--- config.mk ---
export PLATFORM = asap7
export DESIGN_NAME = ram_rd_return_align
export DESIGN_NICKNAME = d
export VERILOG_FILES = /design/src/rtl/ram_rd_pkg.sv /design/src/rtl/ram_rd_skid_fifo.sv /design/src/rtl/ram_rd_return_align.sv
export SDC_FILE = /design/constraint.sdc
export NUM_CORES = 1
export LEC_CHECK = 0
export ABC_CLOCK_PERIOD_IN_PS = 990
export BUFFER_PORTS_ARGS = -buffer_cell BUFx4_ASAP7_75t_R
export CAP_MARGIN = 20
export CORE_MARGIN = 1.5
export CORE_UTILIZATION = 35
export CORNER = WC
export CTS_CLUSTER_DIAMETER = 5
export DETAILED_ROUTE_END_ITERATION = 8
export GPL_TIMING_DRIVEN = 0
export HOLD_SLACK_MARGIN = 10.0
export MAX_ROUTING_LAYER = M5
export PLACE_DENSITY = 0.63
export SYNTH_ARGS = -nofsm -noshare
export SYNTH_HDL_FRONTEND = slang
export SYNTH_SLANG_ARGS = --single-unit
--- constraint.sdc ---
# times in ps, capacitances in fF
create_clock -name clk -period 990 [get_ports clk]
set_input_delay 198 -clock clk [delete_from_list [all_inputs] [get_ports clk]]
set_output_delay 198 -clock clk [all_outputs]
set_load 2 [all_outputs]
--- src/rtl/ram_rd_pkg.sv ---
// ram_rd_pkg: width helpers for the read-return aligner (clog2, credit/occupancy and pointer widths)
package ram_rd_pkg;
  function automatic int clog2(input int v);
    int r = 0;
    while ((1 << r) < v) r++;
    return r;
  endfunction
  function automatic int cnt_width(input int depth);
    return clog2(depth) + 1;
  endfunction
  function automatic int ptr_width(input int depth);
    return depth > 1 ? clog2(depth) : 1;
  endfunction
endpackage

--- src/rtl/ram_rd_skid_fifo.sv ---
// ram_rd_skid_fifo: circular skid buffer (wr_en/wr_data in, rd_en/rd_data/empty/count out, clear flushes)
module ram_rd_skid_fifo import ram_rd_pkg::*; #(
  parameter int DATA_WIDTH = 8,
  parameter int DEPTH = 4
) (
  input  logic                        clk,
  input  logic                        rst_n,
  input  logic                        clear,
  input  logic                        wr_en,
  input  logic [DATA_WIDTH-1:0]       wr_data,
  input  logic                        rd_en,
  output logic [DATA_WIDTH-1:0]       rd_data,
  output logic                        empty,
  output logic [cnt_width(DEPTH)-1:0] count
);
  localparam int PW = ptr_width(DEPTH);
  localparam int CW = cnt_width(DEPTH);
  logic [DATA_WIDTH-1:0] mem_q [DEPTH];
  logic [DATA_WIDTH-1:0] mem_d [DEPTH];
  logic [DATA_WIDTH-1:0] last_q, last_d;
  logic [PW-1:0] wr_ptr_q, wr_ptr_d, rd_ptr_q, rd_ptr_d;
  logic [CW-1:0] count_q, count_d;
  logic wr, rd;
  function automatic logic [PW-1:0] bump(input logic [PW-1:0] p);
    return p == PW'(DEPTH - 1) ? '0 : p + PW'(1);
  endfunction
  assign wr = wr_en & ~clear;
  assign rd = rd_en & ~clear & ~empty;
  assign empty = count_q == '0;
  assign count = count_q;
  assign rd_data = empty ? last_q : mem_q[rd_ptr_q];
  always_comb begin
    mem_d = mem_q;
    if (wr) mem_d[wr_ptr_q] = wr_data;
    wr_ptr_d = clear ? '0 : wr ? bump(wr_ptr_q) : wr_ptr_q;
    rd_ptr_d = clear ? '0 : rd ? bump(rd_ptr_q) : rd_ptr_q;
    count_d = clear ? '0 : count_q + CW'(wr) - CW'(rd);
    last_d = rd ? mem_q[rd_ptr_q] : last_q;
  end
  always_ff @(posedge clk or negedge rst_n)
    if (!rst_n) begin
      mem_q <= '{default: '0};
      last_q <= '0;
      wr_ptr_q <= '0;
      rd_ptr_q <= '0;
      count_q <= '0;
    end else begin
      mem_q <= mem_d;
      last_q <= last_d;
      wr_ptr_q <= wr_ptr_d;
      rd_ptr_q <= rd_ptr_d;
      count_q <= count_d;
    end
  assert property (@(posedge clk) disable iff (!rst_n) !(wr && !rd && count_q == CW'(DEPTH)));
endmodule

--- src/rtl/ram_rd_return_align.sv ---
// ram_rd_return_align: issues credit-guarded RAM reads and realigns fixed-latency returns into a valid/ready stream
module ram_rd_return_align import ram_rd_pkg::*; #(
  parameter int ADDR_WIDTH = 8,
  parameter int DATA_WIDTH = 8,
  parameter int RD_LATENCY = 2,
  parameter int SKID_DEPTH = 4
) (
  input  logic                             clk,
  input  logic                             rst_n,
  input  logic                             clear,
  input  logic                             req_valid,
  output logic                             req_ready,
  input  logic [ADDR_WIDTH-1:0]            req_addr,
  output logic                             ram_rd_en,
  output logic [ADDR_WIDTH-1:0]            ram_addr,
  input  logic [DATA_WIDTH-1:0]            ram_rdata,
  output logic                             out_valid,
  input  logic                             out_ready,
  output logic [DATA_WIDTH-1:0]            out_data,
  output logic [cnt_width(SKID_DEPTH)-1:0] occupancy
);
  localparam int CW = cnt_width(SKID_DEPTH);
  logic [RD_LATENCY-1:0] tag_q, tag_d;
  logic [CW-1:0] credit_q, credit_d;
  logic empty, pop;
  assign req_ready = credit_q != '0 && !clear;
  assign ram_rd_en = req_valid & req_ready;
  assign ram_addr = req_addr;
  assign out_valid = ~empty;
  assign pop = out_valid & out_ready;
  always_comb begin
    tag_d = clear ? '0 : RD_LATENCY'({tag_q, ram_rd_en});
    credit_d = clear ? CW'(SKID_DEPTH) : credit_q - CW'(ram_rd_en) + CW'(pop);
  end
  always_ff @(posedge clk or negedge rst_n)
    if (!rst_n) begin
      tag_q <= '0;
      credit_q <= CW'(SKID_DEPTH);
    end else begin
      tag_q <= tag_d;
      credit_q <= credit_d;
    end
  ram_rd_skid_fifo #(.DATA_WIDTH(DATA_WIDTH), .DEPTH(SKID_DEPTH)) u_fifo (
    .clk(clk),
    .rst_n(rst_n),
    .clear(clear),
    .wr_en(tag_q[RD_LATENCY-1]),
    .wr_data(ram_rdata),
    .rd_en(pop),
    .rd_data(out_data),
    .empty(empty),
    .count(occupancy)
  );
endmodule

==> impl_metrics.csv <==
group,metric,value,unit
status,status,"finished clean",
worst_setup_path,cp-start-kind,"register",
detailed_routing,first_pass_iters,3,
power,powerDensity,4070,nW/um2
clocking,cts_root_buffer,"BUFx4",
grt,grt_pass1_vias,2522,
sta,min_period,694,ps
place,port_buffers,33,
floorplan,core-area,114,um2
synth,synth_top_area_cell,"DFFASRHQNx1",
worst_setup_path,r2r-start,"u_fifo.count[1]",
sta,slew_headroom,37.8,%
worst_setup_path,worstSetupPathType,"register to primary output",
sta,fin_crit_sh,70.1,%
clocking,cts_resized,0,
detailed_routing,vias,2730,
synth,synth_top_area_share,48.1,%
clocking,cts_tree,"done",
synth,ys_types,24,
layout,multi_input_area,17.7,um2
detailed_routing,wl_m3,360,um
grt,grt_pass1_wl,1290,um
layout,drive_gt1_share,36.0,%
synth,ys.flop_type,"DFFASRHQNx1",
hold_path,worstHoldStart,"tag_q[0]",
floorplan,row_count,39,
floorplan,io_pins,43,
clocking,cts_buffers,5,
layout,syn2layout_area_growth,21.5,%
synth,syn_area,41.0,um2
clocking,htree_levels,2,
worst_setup_path,worstPathCellList,"BUFx2, BUFx2, NAND2x1, OA211x2, AO21x1, OA21x2, BUFx4",
synth,avgSynthCellArea,0.142,um2
detailed_routing,finalWirelength,779,um
sta,final_hold_viol_count,0,
grt,overflow,0,
synth,synthCells,289,
clocking,cts_hold_buf,0,
power,leakagePower,486,nW
worst_setup_path,end_kind,"primary output",
detailed_routing,drt_iter0_drc,49,
clocking,cts_max_path_buffers,2,
synth,ys_seq_area_share,48.1,%
worst_setup_path,max_stage_delay,89,ps
detailed_routing,viasPerCell,5.95,
floorplan,die_y,13.8,um
clocking,clk_pin_slew,44,ps
sta,finalMaxSlewViolations,0,
grt,grt_max_degree,53,
sta,fin_skew,6.94,ps
floorplan,dieArea,191,um2
worst_setup_path,cp-startpoint,"u_fifo.rd_ptr_q[1]",
hold_path,hp-class,"register to register",
worst_setup_path,cp.required,792,ps
floorplan,start_util,36.0,%
job,max-cap-violations,0,
synth,yosys_warnings,1,
layout,fill_cells,592,
detailed_routing,drc_errors,0,
synth,ys_async_sr_fraction,100,%
layout,diodes,0,
detailed_routing,wl_m2,336,um
clocking,clock_latency,85,ps
sta,fmax,1.44,GHz
layout,fin_nets,403,
detailed_routing,wl_m4,53,um
worst_setup_path,path_common_cell,"BUFx2",
sta,setup-tns-final,0,ps
worst_setup_path,worst-path-max-fanout,10,
worst_setup_path,crit_arrival,496,ps
power,irDropWorstVdd,2.30,mV
clocking,postCtsSetupRepairBufs,0,
detailed_routing,post_drt_wl_per_cell,1.70,um
floorplan,die_w,13.8,um
synth,synth_area_leaders,"DFFASRHQNx1 48%, NAND2x1 11%, OA21x2 10%",
sta,rsz0062_at_grt,"no",
sta,setup_viol,0,
place,gp_congestion,0.551,
synth,ys_ff_latch,52,
layout,seqCellArea,19.7,um2
sta,tightest_slew,199,ps
detailed_routing,final_antenna_net_count,0,
clocking,cts_sinks,52,
power,fin_total_pwr,0.203,mW
grt,grt_usage,6.62,%
worst_setup_path,critPathSlowestCell,"DFFASRHQNx1",
place,post-dp-hpwl,555,um
[where the power goes]
group | internal (mW) | total [mW] | switching (mW)
registers | 0.0623 | 0.0722 | 0.00979
logic | 0.0584 | 0.103 | 0.0439
clock network | 0.0128 | 0.0281 | 0.0152
[state kept, by name (all words and copies together) (netlist names)]
register and count:
u_fifo.rd_ptr_q 2, credit_q 3, tag_q 2, u_fifo.last_q 8, u_fifo.wr_ptr_q 2, u_fifo.count 3
u_fifo.mem_q 32
[cell usage after synthesis (2+ instances only)]
library cell / instances
DFFASRHQNx1: 52
NAND2x1: 52
OA21x2: 40
AO21x1: 27
INVx1: 27
NOR2x1: 22
BUFx2: 18
OA211x2: 10
BUFx3: 8
AND2x2: 6
XNOR2x2: 5
OR3x1: 4
AND3x1: 3
OR2x2: 3
FAx1: 2
XOR2x2: 2
[cell families (layout without fill, tap and decap cells)]
group	Yosys count	after routing	synth area share, %
buffers and inverters	55	96	8.50
and+or+nand+nor	91	91	19.5
xor gates and xnor gates	7	7	2.74
other	1	52	0.107
DFF	52	52	48.1
adders and majority gates	2	2	0.996
AOI/OAI and AO/OA	81	81	20.1
[routing by layer]
layer  GRT usage (%)  vias up  part of all wire, %
M2              12.5     1546                   43
M4              1.35       28                  6.8
M5              1.64        0                  3.9
M3              9.40      118                   46
M1                 -     1038                    -
M6                 -        0                    0
M7                 -        -                    0
[stage by stage]
stage | instance area, um2 | hold WS, ps | instances | worst slack [ps] | util (%)
after floorplan | 43.2 | 75.7 | 340 | 404 | -
after global routing | 49.8 | 74.2 | 459 | 279 | 43.8
final | 49.8 | 70.8 | 459 | 296 | 43.8
after detailed placement | 48.9 | 77.3 | 451 | 367 | 43.0
after global placement | 48.9 | 77.9 | 451 | 369 | 43.0
after CTS | 49.8 | 71.8 | 459 | 294 | 43.8
[final timing paths]
kind / to / slack [ps] / cells past startpoint
max: out_data[2] / 296 / 7
min: tag_q[1] / 71 / 1
max reg2reg: u_fifo.count[2] / 442 / 10
min reg2reg: tag_q[1] / 71 / 1
max in group asynchronous: credit_q[2] / 765 / 1
min in group asynchronous: credit_q[1] / 138 / 1
[layout make-up]
cell class / count / share of cell area [%]
buffer: 27 / 4.33
clock buffer: 7 / 1.73
clock inverter: 1 / 0.146
inverter: 28 / 2.66
multi-input combinational: 181 / 35.6
sequential: 52 / 39.6
tap: 78 / 4.57
tie: 52 / 4.57
timing repair buffer: 33 / 6.76
[worst max-delay path, delay by kind of cell (launching register included)]
kind | cells | cell delay, ps
buffers and inverters | 3 | 157
AO/OA/AOI/OAI | 3 | 141
flip-flops | 1 | 89
AND/OR/NAND/NOR | 1 | 20
[cells in the final DEF, fill, tap and decap left out]
master	n
DFFASRHQNx1	52
INVx8	1
BUFx4	38
BUFx3	8
OA21x2	40
NAND2x1	52
AO21x2	1
OAI21x1	1
OA211x2	10
AND2x2	6
AOI211x1	1
BUFx8	2
INVx3	1
XOR2x2	2
OR4x1	1
NOR2x1	22
AND3x1	3
TIEHIx1	52
OR2x2	3
OR3x1	4
AO31x2	1
BUFx6f	1
FAx1	2
BUFx2	18
XNOR2x2	5
INVx1	27
AO21x1	27
Power figures use the tool's default switching activity.
